[config.mk]
export PLATFORM = asap7
export DESIGN_NAME = move_executor
export DESIGN_NICKNAME = d
export VERILOG_FILES = /design/src/rtl/chess_pkg.sv /design/src/rtl/move_undo_record.sv /design/src/rtl/move_executor.sv
export SDC_FILE = /design/constraint.sdc
export NUM_CORES = 1
export LEC_CHECK = 0
export BUFFER_PORTS_ARGS = -buffer_cell BUFx4_ASAP7_75t_R
export CAP_MARGIN = 20
export CELL_PAD_IN_SITES_DETAIL_PLACEMENT = 2
export CELL_PAD_IN_SITES_GLOBAL_PLACEMENT = 2
export CORE_MARGIN = 2.5
export CORE_UTILIZATION = 36
export CORNER = TC
export DETAILED_ROUTE_END_ITERATION = 8
export PLACE_DENSITY = 0.91
export REMOVE_ABC_BUFFERS = 1
export SETUP_SLACK_MARGIN = 40.0
export SYNTH_ARGS = -nofsm -noshare
export SYNTH_HDL_FRONTEND = slang
export SYNTH_SLANG_ARGS = --single-unit
[constraint.sdc]
# times in ps, capacitances in fF
create_clock -name clk -period 370 [get_ports clk]
set_input_delay 74 -clock clk [delete_from_list [all_inputs] [get_ports clk]]
set_output_delay 74 -clock clk [all_outputs]
set_load 2 [all_outputs]
[src/rtl/chess_pkg.sv]
// Shared types and constants for the chess board datapath.
package chess_pkg;

  localparam int SQ_W    = 6;
  localparam int PIECE_W = 5;

  localparam logic [PIECE_W-1:0] EMPTY_PIECE = '0;

  typedef enum logic [3:0] {
    ST_IDLE,
    ST_RD_SRC,
    ST_RD_DST,
    ST_CHECK,
    ST_WR_DST,
    ST_WR_SRC,
    ST_UNDO_DST,
    ST_UNDO_SRC,
    ST_RESP
  } exec_state_t;

  typedef struct packed {
    logic [SQ_W-1:0]    from_sq;
    logic [SQ_W-1:0]    to_sq;
    logic [PIECE_W-1:0] moved;
    logic [PIECE_W-1:0] captured;
  } move_rec_t;

endpackage

[src/rtl/move_undo_record.sv]
// Single-level undo record: holds the last successful move until cleared.
module move_undo_record
  import chess_pkg::*;
(
  input  logic      clk,
  input  logic      reset,
  input  logic      i_load,
  input  logic      i_clear,
  input  move_rec_t i_rec,
  output logic      o_valid,
  output move_rec_t o_rec
);

  move_rec_t r_rec;
  logic      r_valid;

  // Load wins over clear; reset discards the record.
  always_ff @(posedge clk) begin
    if (reset) begin
      r_rec   <= '0;
      r_valid <= 1'b0;
    end else if (i_load) begin
      r_rec   <= i_rec;
      r_valid <= 1'b1;
    end else if (i_clear) begin
      r_valid <= 1'b0;
    end
  end

  assign o_valid = r_valid;
  assign o_rec   = r_rec;

endmodule

[src/rtl/move_executor.sv]
// Move sequencer in front of the 64x5 board RAM: read source and
// destination, validate, write destination, clear source, report.
// Optional single-level undo is built when MOVE_EXECUTOR_UNDO_EN is defined.
module move_executor #(
  parameter int SQ_W    = chess_pkg::SQ_W,
  parameter int PIECE_W = chess_pkg::PIECE_W
) (
  input  logic               clk,
  input  logic               reset,
  input  logic               move_valid,
  output logic               move_ready,
  input  logic [SQ_W-1:0]    from_sq,
  input  logic [SQ_W-1:0]    to_sq,
  input  logic               undo_req,
  output logic               done,
  output logic               error,
  output logic [PIECE_W-1:0] moved_piece,
  output logic [PIECE_W-1:0] captured,
  output logic               ram_en,
  output logic               ram_rw,
  output logic [SQ_W-1:0]    ram_addr,
  output logic [PIECE_W-1:0] ram_wdata,
  input  logic [PIECE_W-1:0] ram_rdata
);

  import chess_pkg::*;

  exec_state_t        r_state, w_next;
  logic [SQ_W-1:0]    r_from, r_to;
  logic [PIECE_W-1:0] r_src_piece, r_dst_piece;

  logic               r_move_ready, r_done, r_error;
  logic [PIECE_W-1:0] r_moved, r_captured;
  logic               r_ram_en, r_ram_rw;
  logic [SQ_W-1:0]    r_ram_addr;
  logic [PIECE_W-1:0] r_ram_wdata;

  logic               w_ram_en, w_ram_rw;
  logic [SQ_W-1:0]    w_ram_addr;
  logic [PIECE_W-1:0] w_ram_wdata;
  logic               w_resp_err, w_resp_upd;
  logic [PIECE_W-1:0] w_resp_moved, w_resp_capt;
  logic               w_move_err;

  assign w_move_err = (r_src_piece == EMPTY_PIECE) || (r_from == r_to);

`ifdef MOVE_EXECUTOR_UNDO_EN
  logic      w_rec_valid, w_rec_load, w_rec_clear;
  move_rec_t w_rec_d, w_rec_q;

  assign w_rec_load  = (r_state == ST_WR_SRC);
  assign w_rec_clear = (r_state == ST_UNDO_SRC);
  assign w_rec_d     = '{from_sq: r_from, to_sq: r_to,
                         moved: r_src_piece, captured: r_dst_piece};

  move_undo_record u_undo_record (
    .clk     (clk),
    .reset   (reset),
    .i_load  (w_rec_load),
    .i_clear (w_rec_clear),
    .i_rec   (w_rec_d),
    .o_valid (w_rec_valid),
    .o_rec   (w_rec_q)
  );
`else
  logic w_undo_unused;
  assign w_undo_unused = undo_req;
`endif

  // State register.
  always_ff @(posedge clk) begin
    if (reset) r_state <= ST_IDLE;
    else       r_state <= w_next;
  end

  // Next state, response values, and the RAM command for the state being
  // entered; the command is registered so it is presented during that state.
  always_comb begin
    w_next       = r_state;
    w_ram_en     = 1'b0;
    w_ram_rw     = 1'b0;
    w_ram_addr   = '0;
    w_ram_wdata  = '0;
    w_resp_err   = 1'b0;
    w_resp_upd   = 1'b0;
    w_resp_moved = r_src_piece;
    w_resp_capt  = r_dst_piece;
    unique case (r_state)
      ST_IDLE: begin
`ifdef MOVE_EXECUTOR_UNDO_EN
        if (undo_req) begin
          if (w_rec_valid) begin
            w_next = ST_UNDO_DST;
          end else begin
            w_next     = ST_RESP;
            w_resp_err = 1'b1;
          end
        end else if (move_valid) begin
          w_next = ST_RD_SRC;
        end
`else
        if (move_valid) w_next = ST_RD_SRC;
`endif
      end
      ST_RD_SRC: w_next = ST_RD_DST;
      ST_RD_DST: w_next = ST_CHECK;
      ST_CHECK: begin
        if (w_move_err) begin
          w_next      = ST_RESP;
          w_resp_err  = 1'b1;
          w_resp_upd  = 1'b1;
          w_resp_capt = ram_rdata;
        end else begin
          w_next = ST_WR_DST;
        end
      end
      ST_WR_DST: w_next = ST_WR_SRC;
      ST_WR_SRC: begin
        w_next     = ST_RESP;
        w_resp_upd = 1'b1;
      end
`ifdef MOVE_EXECUTOR_UNDO_EN
      ST_UNDO_DST: w_next = ST_UNDO_SRC;
      ST_UNDO_SRC: begin
        w_next       = ST_RESP;
        w_resp_upd   = 1'b1;
        w_resp_moved = w_rec_q.moved;
        w_resp_capt  = w_rec_q.captured;
      end
`endif
      default: w_next = ST_IDLE;
    endcase

    unique case (w_next)
      ST_RD_SRC: begin
        w_ram_en   = 1'b1;
        w_ram_addr = from_sq;
      end
      ST_RD_DST: begin
        w_ram_en   = 1'b1;
        w_ram_addr = r_to;
      end
      ST_WR_DST: begin
        w_ram_en    = 1'b1;
        w_ram_rw    = 1'b1;
        w_ram_addr  = r_to;
        w_ram_wdata = r_src_piece;
      end
      ST_WR_SRC: begin
        w_ram_en    = 1'b1;
        w_ram_rw    = 1'b1;
        w_ram_addr  = r_from;
        w_ram_wdata = EMPTY_PIECE;
      end
`ifdef MOVE_EXECUTOR_UNDO_EN
      ST_UNDO_DST: begin
        w_ram_en    = 1'b1;
        w_ram_rw    = 1'b1;
        w_ram_addr  = w_rec_q.to_sq;
        w_ram_wdata = w_rec_q.captured;
      end
      ST_UNDO_SRC: begin
        w_ram_en    = 1'b1;
        w_ram_rw    = 1'b1;
        w_ram_addr  = w_rec_q.from_sq;
        w_ram_wdata = w_rec_q.moved;
      end
`endif
      default: ;
    endcase
  end

  // Registered outputs and move datapath latches.
  always_ff @(posedge clk) begin
    if (reset) begin
      r_move_ready <= 1'b1;
      r_done       <= 1'b0;
      r_error      <= 1'b0;
      r_moved      <= '0;
      r_captured   <= '0;
      r_ram_en     <= 1'b0;
      r_ram_rw     <= 1'b0;
      r_ram_addr   <= '0;
      r_ram_wdata  <= '0;
      r_from       <= '0;
      r_to         <= '0;
      r_src_piece  <= '0;
      r_dst_piece  <= '0;
    end else begin
      r_move_ready <= (w_next == ST_IDLE);
      r_done       <= (w_next == ST_RESP);
      r_error      <= w_resp_err;
      r_ram_en     <= w_ram_en;
      r_ram_rw     <= w_ram_rw;
      r_ram_addr   <= w_ram_addr;
      r_ram_wdata  <= w_ram_wdata;
      if (w_resp_upd) begin
        r_moved    <= w_resp_moved;
        r_captured <= w_resp_capt;
      end
      if (r_state == ST_IDLE && w_next == ST_RD_SRC) begin
        r_from <= from_sq;
        r_to   <= to_sq;
      end
      if (r_state == ST_RD_DST) r_src_piece <= ram_rdata;
      if (r_state == ST_CHECK)  r_dst_piece <= ram_rdata;
    end
  end

  assign move_ready  = r_move_ready;
  assign done        = r_done;
  assign error       = r_error;
  assign moved_piece = r_moved;
  assign captured    = r_captured;
  assign ram_en      = r_ram_en;
  assign ram_rw      = r_ram_rw;
  assign ram_addr    = r_ram_addr;
  assign ram_wdata   = r_ram_wdata;

endmodule

[asap7_excerpts/config.mk]
# Excerpt of asap7/config.mk
# The design's config.mk overrides what is set with ?=.
export DONT_USE_CELLS          = *x1p*_ASAP7* *xp*_ASAP7*
export DONT_USE_CELLS          += SDF* ICG*
export IO_PLACER_H             ?= M4
export IO_PLACER_V             ?= M5
export MIN_ROUTING_LAYER       ?= M2
export MIN_CLK_ROUTING_LAYER   ?= M4
export MAX_ROUTING_LAYER       ?= M7
[asap7_excerpts/tech.lef]
# Excerpt of asap7/lef/asap7_tech_1x_201209.lef
LAYER M2
  TYPE ROUTING ;
  DIRECTION HORIZONTAL ;
  WIDTH 0.018 ;
  PITCH 0.045 0.036 ;
END M2
LAYER M3
  TYPE ROUTING ;
  DIRECTION VERTICAL ;
  PITCH 0.036 ;
  WIDTH 0.018 ;
END M3
LAYER M4
  TYPE ROUTING ;
  DIRECTION HORIZONTAL ;
  PITCH 0.048 ;
  WIDTH 0.024 ;
END M4
LAYER M5
  TYPE ROUTING ;
  DIRECTION VERTICAL ;
  PITCH 0.048 ;
  WIDTH 0.024 ;
END M5
LAYER M6
  TYPE ROUTING ;
  DIRECTION HORIZONTAL ;
  PITCH 0.064 ;
  WIDTH 0.032 ;
END M6
LAYER M7
  TYPE ROUTING ;
  DIRECTION VERTICAL ;
  PITCH 0.064 ;
  WIDTH 0.032 ;
  TYPE ROUTING ;
  DIRECTION VERTICAL ;
END M7
# Excerpt of asap7/lef/asap7sc7p5t_28_R_1x_220121a.lef
SITE asap7sc7p5t
  CLASS CORE ;
  SIZE 0.054 BY 0.270 ;
END asap7sc7p5t
[asap7_excerpts/setRC.tcl]
# Excerpt of asap7/setRC.tcl
# Resistance in kohm and capacitance in fF, per um of wire. Final timing uses extracted values instead.
set_layer_rc -layer M2 -resistance 4.62311E-02 -capacitance 1.84542E-01
set_layer_rc -layer M3 -resistance 3.63251E-02 -capacitance 1.53955E-01
set_layer_rc -layer M4 -resistance 2.03083E-02 -capacitance 1.89434E-01
set_layer_rc -layer M5 -resistance 1.93005E-02 -capacitance 1.71593E-01
set_layer_rc -layer M6 -resistance 1.18619E-02 -capacitance 1.76146E-01
set_layer_rc -layer M7 -resistance 1.25311E-02 -capacitance 1.47030E-01
set_wire_rc -signal -resistance 3.23151E-02 -capacitance 1.73323E-01
set_wire_rc -clock -resistance 5.13971E-02 -capacitance 1.44549E-01
[asap7_excerpts/cells.lib]
/* Parts of the Liberty data used for synthesis and timing (excerpt, values as in the source). It
   holds, for a selection of cell families, the type with the most total area after synthesis of run
   1. Some cells of the worst setup path after synthesis of run 1 are included. Delay tables are
   given for some arcs of that path. Where several tables fit an arc's edges, the slowest sets its
   delay; tables that set no delay on this path are left out. All files have the units and
   conditions of the first. Other cells, attributes and tables are omitted. */
/* asap7/lib/NLDM/asap7sc7p5t_AO_RVT_TT_nldm_211120.lib.gz */
library (asap7sc7p5t_AO_RVT_TT_nldm_211120) {
  delay_model : table_lookup;
  capacitive_load_unit (1,ff);
  leakage_power_unit : "1pW";
  time_unit : "1ps";
  voltage_unit : "1V";
  nom_temperature : 25;
  nom_voltage : 0.7;
  operating_conditions (PVT_0P7V_25C) {
    process : 1;
    temperature : 25;
    voltage : 0.7;
  }
  lu_table_template (delay_template_7x7_x1) {
    variable_1 : input_net_transition;
    variable_2 : total_output_net_capacitance;
  }
  cell (AO221x1_ASAP7_75t_R) {
    area : 0.1458;
    pin (Y) {
      direction : output;
      function : "(A1 * A2) + (B1 * B2) + (C)";
      timing () {
        related_pin : "C";
        timing_sense : positive_unate;
        timing_type : combinational;
        when : "(A1 * !A2 * B1 * !B2)";
        cell_fall (delay_template_7x7_x1) {
          index_1 ("5, 10, 20, 40, 80, 160, 320");
          index_2 ("0.72, 1.44, 2.88, 5.76, 11.52, 23.04, 46.08");
          values ( \
            "29.3357, 32.9187, 38.8571, 49.1869, 68.3254, 105.827, 180.539", \
            "30.5744, 34.1732, 40.1273, 50.4464, 69.597, 107.093, 181.801", \
            "33.0316, 36.6469, 42.5917, 52.9165, 72.0667, 109.566, 184.281", \
            "37.7708, 41.3825, 47.3508, 57.5929, 76.772, 114.264, 188.982", \
            "45.1711, 48.9458, 55.1423, 65.6682, 84.9871, 122.51, 197.221", \
            "55.6067, 59.6719, 66.0975, 76.8383, 96.315, 134.085, 208.878", \
            "70.2011, 74.6807, 81.5841, 92.6948, 112.337, 150.068, 225.149" \
          );
        }
      }
    }
    pin (A1) {
      direction : input;
      capacitance : 0.47191;
    }
    pin (A2) {
      direction : input;
      capacitance : 0.437606;
    }
    pin (B1) {
      direction : input;
      capacitance : 0.517836;
    }
    pin (B2) {
      direction : input;
      capacitance : 0.484954;
    }
    pin (C) {
      direction : input;
      capacitance : 0.481658;
    }
  }
}
/* asap7/lib/NLDM/asap7sc7p5t_INVBUF_RVT_TT_nldm_220122.lib.gz */
library (asap7sc7p5t_INVBUF_RVT_TT_nldm_211120) {
  cell (INVx1_ASAP7_75t_R) {
    area : 0.04374;
    leakage_power () {
      value : 51.1588;
    }
    pin (Y) {
      direction : output;
      function : "!A";
    }
    pin (A) {
      direction : input;
      capacitance : 0.619928;
    }
  }
}
/* asap7/lib/NLDM/asap7sc7p5t_OA_RVT_TT_nldm_211120.lib.gz */
library (asap7sc7p5t_OA_RVT_TT_nldm_211120) {
  cell (OA211x2_ASAP7_75t_R) {
    area : 0.11664;
    leakage_power () {
      value : 158.446;
    }
    pin (Y) {
      direction : output;
      function : "(A1 * B * C) + (A2 * B * C)";
    }
    pin (A1) {
      direction : input;
      capacitance : 0.488092;
    }
    pin (A2) {
      direction : input;
      capacitance : 0.516908;
    }
    pin (B) {
      direction : input;
      capacitance : 0.393812;
    }
    pin (C) {
      direction : input;
      capacitance : 0.404454;
    }
  }
}
/* asap7/lib/NLDM/asap7sc7p5t_SEQ_RVT_TT_nldm_220123.lib */
library (asap7sc7p5t_SEQ_RVT_TT_nldm_220123) {
  cell (DFFHQNx1_ASAP7_75t_R) {
    area : 0.2916;
    leakage_power () {
      value : 229.737;
    }
    pin (QN) {
      direction : output;
      function : "IQN";
    }
    pin (CLK) {
      direction : input;
      capacitance : 0.474736;
    }
    pin (D) {
      direction : input;
      capacitance : 0.558822;
    }
    ff (IQN,IQNN) {
      clocked_on : "CLK";
      next_state : "!D";
    }
  }
}
/* asap7/lib/NLDM/asap7sc7p5t_SIMPLE_RVT_TT_nldm_211120.lib.gz */
library (asap7sc7p5t_SIMPLE_RVT_TT_nldm_211120) {
  lu_table_template (delay_template_7x7_x1) {
    variable_1 : input_net_transition;
    variable_2 : total_output_net_capacitance;
  }
  cell (NAND2x1_ASAP7_75t_R) {
    area : 0.08748;
    leakage_power () {
      value : 91.2355;
    }
    pin (Y) {
      direction : output;
      function : "(!A) + (!B)";
    }
    pin (A) {
      direction : input;
      capacitance : 0.990183;
    }
    pin (B) {
      direction : input;
      capacitance : 0.990331;
    }
  }
  cell (XOR2x1_ASAP7_75t_R) {
    area : 0.17496;
    pin (Y) {
      direction : output;
      function : "(A * !B) + (!A * B)";
      timing () {
        related_pin : "B";
        timing_sense : positive_unate;
        timing_type : combinational;
        when : "!A";
        cell_fall (delay_template_7x7_x1) {
          index_1 ("5, 10, 20, 40, 80, 160, 320");
          index_2 ("0.72, 1.44, 2.88, 5.76, 11.52, 23.04, 46.08");
          values ( \
            "22.1796, 24.1844, 27.4454, 33.0372, 42.8827, 61.794, 99.2194", \
            "23.4832, 25.4951, 28.8014, 34.4746, 44.3822, 63.3289, 100.728", \
            "26.6761, 28.7041, 32.0501, 37.5974, 47.5734, 66.4791, 103.892", \
            "32.6048, 34.7046, 37.9781, 43.6017, 53.596, 72.4932, 109.889", \
            "41.3836, 43.5247, 47.0368, 52.8648, 63.0857, 82.1399, 119.507", \
            "53.4345, 55.8136, 59.697, 65.7902, 75.9115, 95.2827, 132.931", \
            "70.4773, 73.123, 77.3927, 83.9729, 94.6658, 113.759, 151.093" \
          );
        }
      }
    }
    pin (A) {
      direction : input;
      capacitance : 1.519;
    }
    pin (B) {
      direction : input;
      capacitance : 1.52258;
    }
  }
}
[Use of the excerpt's cells after synthesis of run 1]
Cells by type
  DFFHQNx1: count 50, area 14.580 um2
  OA211x2: count 38, area 4.432 um2
  INVx1: count 40, area 1.750 um2
  NAND2x1: count 19, area 1.662 um2
  XOR2x1: count 2, area 0.350 um2
  AO221x1: count 2, area 0.292 um2
  types not in the excerpt (22): count 98, area 10.454 um2
  total: count 249, area 33.519 um2

[Worst setup path after synthesis of run 1, arc by arc]
No wires, ideal clock.
Start of the path
  kind: flip-flop to flip-flop
  launch clock arrival: 0.0 ps
Arcs
  DFFHQNx1: timing arc CLK -> QN, edges rise -> fall, input transition 0.0 ps, load capacitance 3.13 fF, cell delay 58.3 ps
  XOR2x1: timing arc B -> Y, edges fall -> fall, input transition 36.6 ps, load capacitance 0.48 fF, cell delay 30.9 ps
  AO221x1: timing arc C -> Y, edges fall -> fall, input transition 16.0 ps, load capacitance 1.83 fF, cell delay 37.3 ps
  OR3x2: timing arc B -> Y, edges fall -> fall, input transition 19.7 ps, load capacitance 5.31 fF, cell delay 47.5 ps
  BUFx6f: timing arc A -> Y, edges fall -> fall, input transition 27.7 ps, load capacitance 5.49 fF, cell delay 25.6 ps
  OA211x2: timing arc A1 -> Y, edges fall -> fall, input transition 11.4 ps, load capacitance 0.88 fF, cell delay 31.7 ps
  AOI211x1: timing arc B -> Y, edges fall -> rise, input transition 13.7 ps, load capacitance 0.56 fF, cell delay 14.2 ps
At the end point
  data arrival time: 245.4 ps
  required time: 348.5 ps
  path slack: 103.0 ps

==> impl_metrics.ini, run 1 <==
[timing]
fin_crit_sh = 0.813
tightest_slew_ps = 136
tns_ps = 0
rsz0062_at_grt = no
finalHoldViolCount = 0
slew_violations = 0
relSlewSlack = 0.574
max_freq_ghz = 3.32
timing.final.crit_period_ps = 301
clock_skew_ps = 6.34
whs_ps = 43.3
setup_viol = 0

[cells_and_area]
final_common_cell = DFFHQNx1
area_delta_synth_final_pct = 19.3
final_cell_mix = DFFHQNx1 (50), BUFx4 (45), INVx1 (40)
final_layout_size_suffix_gt1_frac = 0.453
num_antenna_cells = 0
postLayoutCoreUtil = 0.456
fin_nets = 309
nFillCells = 547

[floorplanning]
start_util = 0.382
fp-row-count = 34
coreArea_um2 = 87.7
fp.dieH_um = 14.6
die_area_um2 = 215
ios = 47
die_w_um = 14.6

[power]
p_per_area_nw_per_um2 = 12100
power_w = 0.000486
pwr-share-comb = 0.328
p_leak_nw = 37.8
p_int_w = 0.000328
ir_worst_vdd_v = 0.00292
p_switching_w = 0.000158
power.share.clock = 0.226
swShare = 0.325
pwr-share-seq = 0.445

[route]
num_vias = 2265
drt_iter0_markers = 72
wl_m2_um = 317
drc = 0
dr_wl_m4_um = 50
drt_wl_total_um = 786
wl_m3_um = 369
route.detailed.vias_per_inst = 6.34
top_layer_used = M5
drt_first_pass_iters = 4
final_antenna_net_count = 0
wl_per_cell_um = 2.20

[synth]
netlist_area_um2 = 33.5
netlist_instances = 249
synth_compound_area_frac = 0.279
synthSimpleGateAreaFrac = 0.165
yosys.area.top_type = DFFHQNx1
synth_fa_ha_area_frac = 0
yosysSeqAreaShare = 0.435
yosysUniqueCellTypes = 28
synth_comb_area_leader = compound AO/OA/AOI/OAI gates
async_reset_ff_frac = 0
avgSynthCellArea_um2 = 0.135
synthXorXnorAreaFrac = 0.0248
synth_ff_type = DFFHQNx1
synth_seq_cells = 50
yosysTopAreaCellShare = 0.435
yosys_warnings = 1
synthTopCellsByArea = DFFHQNx1 (43%), OA211x2 (13%), INVx1 (5.2%)

[clocking]
cts_sinks = 50
cts_buffers = 5
hold_buffers = 0
htreeDepth = 2
cts.repair.resized = 0
clk_pin_slew_worst_paths_ps = 45
cts_tree = done
clk_latency_ps = 59
cts_root_buf = BUFx2
clk_path_buf_depth = 2
cts_setup_buffers = 0

[setup_path]
criticalPathCategory = reg2reg
critical_path.endpoint_type = flip-flop
crit_fanout = 17
required_ps = 419
cp.arrival_ps = 350
start_kind = flip-flop

[placement]
port_buffers = 45
routabilityCongestion = 0.527
hpwlAfterDp_um = 570

[global_route]
grt_pass1_vias = 2332
grt_max_degree = 28
grt.overflow.total = 0
grt_pass1_wl_um = 1230
grt.total_usage = 0.0453

[run_status]
outcome = complete, no violations

[flow_run]
maxCapViolations = 0

[min_path]
hold_path_class = in2reg
## routing by layer
| metal | vias up | GRT usage |
|---|---|---|
| M7 | - | 0 |
| M6 | 0 | 0 |
| M5 | 0 | 0.0222 |
| M4 | 33 | 0.0162 |
| M3 | 90 | 0.0873 |
| M2 | 1228 | 0.0952 |
| M1 | 914 | - |
## logic make-up (layout without fill, tap and decap cells)
family,after synthesis,after routing
AO/OA/AOI/OAI,77,77
AND/OR/NAND/NOR,61,61
buffers and inverters,56,96
flip-flops,50,50
XOR/XNOR,5,5
## cell usage after synthesis, types with 2 or more instances
cell type   n
AND2x2      8
AND4x1      4
AO21x1      3
AO221x1     2
AOI211x1    5
AOI21x1     5
BUFx2      10
BUFx4f      2
BUFx6f      3
DFFHQNx1   50
INVx1      40
NAND2x1    19
NOR2x1     12
OA211x2    38
OA21x2     13
OA31x2      3
OAI21x1     8
OR2x2       9
OR3x1       3
OR4x1       2
XNOR2x2     2
XOR2x1      2
## layout make-up
class,count,area (um^2),area share
Timing Repair Buffer,47,4.77,0.119
Tap cell,68,1.98,0.0496
Clock buffer,8,1.12,0.0281
Multi-Input combinational cell,143,15.7,0.393
Inverter,41,1.81,0.0452
Sequential cell,50,14.6,0.365
## critical path, cell delays in order, from the launching register on
cell	delay, ps
DFFHQNx1	73
XOR2x1	34
AO221x1	39
OR3x2	61
OAI21x1	48
AND2x2	33
## through the flow
| stage | worst slack (ps) | std cells | instance area, um^2 |
|---|---|---|---|
| 2_1_floorplan | 96.5 | 234 | 32.1 |
| 3_3_place_gp | 74.1 | 349 | 38.9 |
| 3_5_place_dp | 73.1 | 349 | 38.9 |
| 4_1_cts | 69.7 | 357 | 40.0 |
| 5_1_grt | 59.7 | 357 | 40.0 |
| 6_report | 69.2 | 357 | 40.0 |
## registers in the layout, summed over array words and instances (netlist names)
register	count
r_from	6
r_to	6
ram_addr	6
captured	5
moved_piece	5
r_dst_piece	5
r_src_piece	5
ram_wdata	5
r_state	4
error	1
move_ready	1
ram_en	1
## power by group through the flow
stage          registers, W  clock network [W]  logic [W]
2_1_floorplan      0.000223                  0   0.000118
3_3_place_gp       0.000224                  0   0.000158
3_5_place_dp       0.000224                  0   0.000160
4_1_cts            0.000217           0.000111   0.000161
5_1_grt            0.000218           0.000115   0.000168
6_report           0.000216           0.000110   0.000160
## worst paths after layout
| path | startpoint | end | slack (ps) | depth (start not counted) |
|---|---|---|---|---|
| min reg2reg | r_src_piece[1]$_SDFFE_PP0P_ | ram_wdata[1]$_SDFF_PP0_ | 59 | 1 |
| min | reset | r_state[2]$_SDFF_PP0_ | 43 | 2 |
| max | r_from[4]$_SDFFE_PP0P_ | r_state[3]$_SDFF_PP0_ | 69 | 5 |
| max reg2reg | r_from[4]$_SDFFE_PP0P_ | r_state[3]$_SDFF_PP0_ | 69 | 5 |
Power figures use the tool's default switching activity.
==> run 2: changes to the inputs <==
==> constraint.sdc (replaced) <==
# times in ps, capacitances in fF
create_clock -name clk -period 293 [get_ports clk]
set_input_delay 58.6 -clock clk [delete_from_list [all_inputs] [get_ports clk]]
set_output_delay 58.6 -clock clk [all_outputs]
set_load 2 [all_outputs]
==> impl_metrics.ini, run 2 (synthesis results as in run 1) <==
[cells_and_area]
layout.cells.non_filler = 386
num_antenna_cells = 0
fin_nets = 338
nFillCells = 576
final_common_cell = DFFHQNx1
final_layout_size_suffix_gt1_frac = 0.528
final_cell_mix = DFFHQNx1 (50), BUFx4 (45), INVx1 (40)
postLayoutCoreUtil = 0.494
area_delta_synth_final_pct = 29.4

[clocking]
cts_tree = done
clk_pin_slew_worst_paths_ps = 51
cts_root_buf = BUFx2
htreeDepth = 2
cts_sinks = 50
clk_path_buf_depth = 2
cts_buffers = 5
clk_latency_ps = 61
hold_buffers = 0

[route]
drt_iter0_markers = 48
wl_per_cell_um = 2.44
drt_first_pass_iters = 3
drc = 0
wl_m2_um = 359
wl_m3_um = 466
dr_wl_m4_um = 58
num_vias = 2530
route.detailed.vias_per_inst = 6.55
drt_wl_total_um = 943
final_antenna_net_count = 0

[floorplanning]
die_w_um = 14.6
start_util = 0.382
coreArea_um2 = 87.7
fp.dieH_um = 14.6
ios = 47
die_area_um2 = 215
fp-row-count = 34

[power]
power_w = 0.000691
p_leak_nw = 43.7
p_per_area_nw_per_um2 = 15900
ir_worst_vdd_v = 0.00448

[global_route]
grt_pass1_wl_um = 1420
grt.overflow.total = 0
grt.total_usage = 0.0530
grt_max_degree = 19
grt_pass1_vias = 2567

[min_path]
hold_start = ram_rdata[2]
hold_path_class = in2reg

[run_status]
outcome = complete, no violations

[timing]
max_freq_ghz = 3.77
relSlewSlack = 0.793
timing.final.crit_period_ps = 266
rsz0062_at_grt = yes
tns_ps = 0
fin_crit_sh = 0.906
finalHoldViolCount = 0
clock_skew_ps = 7.79
tightest_slew_ps = 66.1
timing.final.ws_setup_ps = 27.4
slew_violations = 0
setup_viol = 0

[setup_path]
reg2reg_from = r_from[4]$_SDFFE_PP0P_
worst-path-buf-inv = 0
start_kind = flip-flop
slowest_delay_ps = 69
required_ps = 336
crit_family = compound AO/OA/AOI/OAI gates
cp.arrival_ps = 309
cp_slowest_cell = DFFHQNx1
crit_path_start = r_from[4]$_SDFFE_PP0P_
crit_fanout = 5
critical_path.endpoint_type = flip-flop
path_cells = XOR2x1 -> AO221x2 -> OR3x2 -> OA211x2 -> AOI211x1
criticalPathCategory = reg2reg

[placement]
port_buffers = 45
routabilityCongestion = 0.532
hpwlAfterDp_um = 620
dp_cells = 356
place_ws_ps = -1.88

[flow_run]
maxCapViolations = 0
## run 2: changes by cell type in the layout (fill, tap and decap cells not counted), moves of 2 or more
cell,delta
AO221x1,-2
OR4x1,-2
OR4x2,+2
OR3x2,+3
BUFx6f,+2
AO221x2,+2
BUFx3,+25
## run 2: repair_timing
item | 4_1_cts | 5_1_grt
gates resized for setup | 8 | 3
setup buffers | 14 | 6
setup endpoints to repair | 36 | 31
pin swaps | 14 | 11
gates cloned | 2 | 0
## run 2: through the flow
step           instance area (um^2)  hold WS (ps)
4_1_cts                        42.6          30.3
5_1_grt                        43.4          26.8
6_report                       43.4          31.1
2_1_floorplan                  32.1          53.3
3_5_place_dp                   39.5          67.4
3_3_place_gp                   39.5          67.6
## run 2: layout make-up
type	count	area, um^2	share of cell area
clock buffer	7	1.24	0.0286
clock inverter	1	0.0729	0.00168
inverter	41	1.81	0.0417
multi-input combinational	145	16.4	0.379
sequential	50	14.6	0.336
tap	68	1.98	0.0457
timing repair buffer	74	7.25	0.167
## run 2: power by group
| group | internal, W | switching (W) |
|---|---|---|
| clock network | 0.0000864 | 0.0000708 |
| logic | 0.000128 | 0.000137 |
| registers | 0.000249 | 0.0000198 |
| total | 0.000463 | 0.000228 |
## run 2: worst register-to-register path: stages (launching register included)
cell	delay [ps]
DFFHQNx1	69
XOR2x1	31
AO221x2	49
OR3x2	47
OA211x2	38
AOI211x1	16
## run 2: worst paths after layout
path | end | slack (ps) | cells after the start
max reg2reg | moved_piece[3]$_SDFFE_PP0P_ | 27 | 5
min reg2reg | ram_wdata[1]$_SDFF_PP0_ | 66 | 2
min | r_src_piece[2]$_SDFFE_PP0P_ | 31 | 2
max | moved_piece[3]$_SDFFE_PP0P_ | 27 | 5
## run 2: per-layer routing
metal,part of all wire,track usage,vias to the layer above
M1,-,-,974
M5,0.062,0.0282,0
M6,0,0,0
M7,0,0,-
M4,0.062,0.0177,37
M3,0.49,0.107,91
M2,0.38,0.105,1428
==> run 3: changes to the inputs <==
==> constraint.sdc (replaced) <==
# times in ps, capacitances in fF
create_clock -name clk -period 293 [get_ports clk]
set_input_delay 43.95 -clock clk [delete_from_list [all_inputs] [get_ports clk]]
set_output_delay 43.95 -clock clk [all_outputs]
set_load 2 [all_outputs]
==> impl_metrics.ini, run 3 (synthesis results as in run 1) <==
[route]
drt_wl_total_um = 850
wl_m3_um = 424
drt_iter0_markers = 87
wl_per_cell_um = 2.24
wl_m2_um = 322
route.detailed.vias_per_inst = 6.43
final_antenna_net_count = 0
num_vias = 2437
dr_wl_m4_um = 63
drt_first_pass_iters = 3
drc = 0

[timing]
relSlewSlack = 0.652
max_freq_ghz = 3.67
rsz0062_at_grt = yes
timing.final.crit_period_ps = 273
tightest_slew_ps = 111
finalHoldViolCount = 0
slew_violations = 0
setup_viol = 0
clock_skew_ps = 6.51
fin_crit_sh = 0.931

[placement]
port_buffers = 45
routabilityCongestion = 0.529
placed_cell_area_um2 = 39.4
hpwlAfterDp_um = 590

[min_path]
min_to = r_dst_piece[3]$_SDFFE_PP0P_
hold_path_class = in2reg
hold_start = ram_rdata[3]
whs_path_depth = 2

[power]
power.share.clock = 0.181
swShare = 0.335
pwr-share-comb = 0.390
p_int_w = 0.000418
ir_worst_vdd_v = 0.00365
p_leak_nw = 41.6
p_switching_w = 0.000211
p_per_area_nw_per_um2 = 15000
pwr-share-seq = 0.429

[global_route]
grt_busiest_layer = M3
grt.total_usage = 0.0455
m3_usage = 0.0949
grt_max_degree = 19
grt_pass1_vias = 2439
grt_util_m2 = 0.0915
gr-usage-m4 = 0.0168
grt_pass1_wl_um = 1250
grt.overflow.total = 0

[clocking]
hold_buffers = 0
cts_sinks = 50
clk_latency_ps = 60
htreeDepth = 2
clk_pin_slew_worst_paths_ps = 45
clk_path_buf_depth = 2
cts_buffers = 5
cts_root_buf = BUFx2
cts_tree = done

[cells_and_area]
final_layout_size_suffix_gt1_frac = 0.502
num_antenna_cells = 0
fin_area_um2 = 41.9
postLayoutCoreUtil = 0.477
multiInputGateArea_um2 = 15.8
final_common_cell = DFFHQNx1
fin_nets = 331
final_cell_mix = DFFHQNx1 (49), BUFx4 (45), INVx1 (40)
seqCellArea_um2 = 14.6
nFillCells = 564
area_delta_synth_final_pct = 24.9

[setup_path]
worst-r2r-setup-slack_ps = 20
cp_slowest_cell = DFFHQNx1
slowest_delay_ps = 68
reg2reg_depth = 6
path_cells = XOR2x1 -> AO221x1 -> OR3x2 -> BUFx3 -> OA211x2 -> AOI211x1
reg2reg_from = r_from[4]$_SDFFE_PP0P_
crit_fanout = 5
criticalPathCategory = reg2reg
start_kind = flip-flop
critical_path.endpoint_type = flip-flop
worst-path-buf-inv = 1
required_ps = 337
r2r_end = moved_piece[4]$_SDFFE_PP0P_
cp.arrival_ps = 317
crit_family = compound AO/OA/AOI/OAI gates

[floorplanning]
start_util = 0.382
ios = 47
fp-row-count = 34
die_area_um2 = 215
fp.dieH_um = 14.6
die_w_um = 14.6
coreArea_um2 = 87.7

[run_status]
outcome = complete, no violations

[flow_run]
maxCapViolations = 0
## run 3: timing repair
item,4_1_cts,5_1_grt
hold endpoints to repair,0,0
endpoints found under the setup margin,34,25
pin swaps,4,2
gates resized for setup,5,1
setup buffers,8,8
## run 3: worst max path at each step
stage	from	to	cells after the start
after floorplan	r_state[3]$_SDFF_PP0_	ram_wdata[0]$_SDFF_PP0_	4
after global placement	r_from[4]$_SDFFE_PP0P_	r_state[3]$_SDFF_PP0_	5
after detailed placement	r_from[4]$_SDFFE_PP0P_	r_state[3]$_SDFF_PP0_	5
after CTS	r_to[4]$_SDFFE_PP0P_	moved_piece[4]$_SDFFE_PP0P_	6
after global routing	r_from[4]$_SDFFE_PP0P_	moved_piece[2]$_SDFFE_PP0P_	6
final	r_from[4]$_SDFFE_PP0P_	moved_piece[4]$_SDFFE_PP0P_	6
## run 3: routing by layer
metal  vias up  share of wire
M1         958              -
M5           0          0.047
M6           0              0
M2        1328           0.38
M4          33          0.074
M3         118           0.50
M7           -              0
## run 3: area by class of cell
| type | instances | area share |
|---|---|---|
| tap | 68 | 0.0474 |
| clock buffer | 7 | 0.0185 |
| clock inverter | 1 | 0.00174 |
| sequential | 50 | 0.349 |
| timing repair buffer | 69 | 0.163 |
| inverter | 41 | 0.0432 |
| multi-input combinational | 143 | 0.378 |
## run 3: metrics by stage
| stage | setup TNS [ps] | cells | hold WS [ps] | power [W] | setup slack (ps) |
|---|---|---|---|---|---|
| final | 0 | 379 | 18.7 | 0.000629 | 20.3 |
| after global routing | 0 | 379 | 13.4 | 0.000649 | 13.6 |
| after CTS | 0 | 371 | 17.8 | 0.000616 | 23.4 |
| after detailed placement | -0.941 | 355 | 69.0 | 0.000493 | -0.941 |
| after global placement | 0 | 355 | 68.5 | 0.000489 | 2.50 |
| after floorplan | 0 | 234 | 38.7 | 0.000432 | 19.5 |
## run 3: power groups by stage
stage	logic [W]	clock network (W)	registers, W
floorplan	0.000150	0	0.000282
global placement	0.000207	0	0.000282
finish	0.000245	0.000114	0.000270
CTS	0.000230	0.000114	0.000272
detailed placement	0.000210	0	0.000283
global route	0.000257	0.000121	0.000272
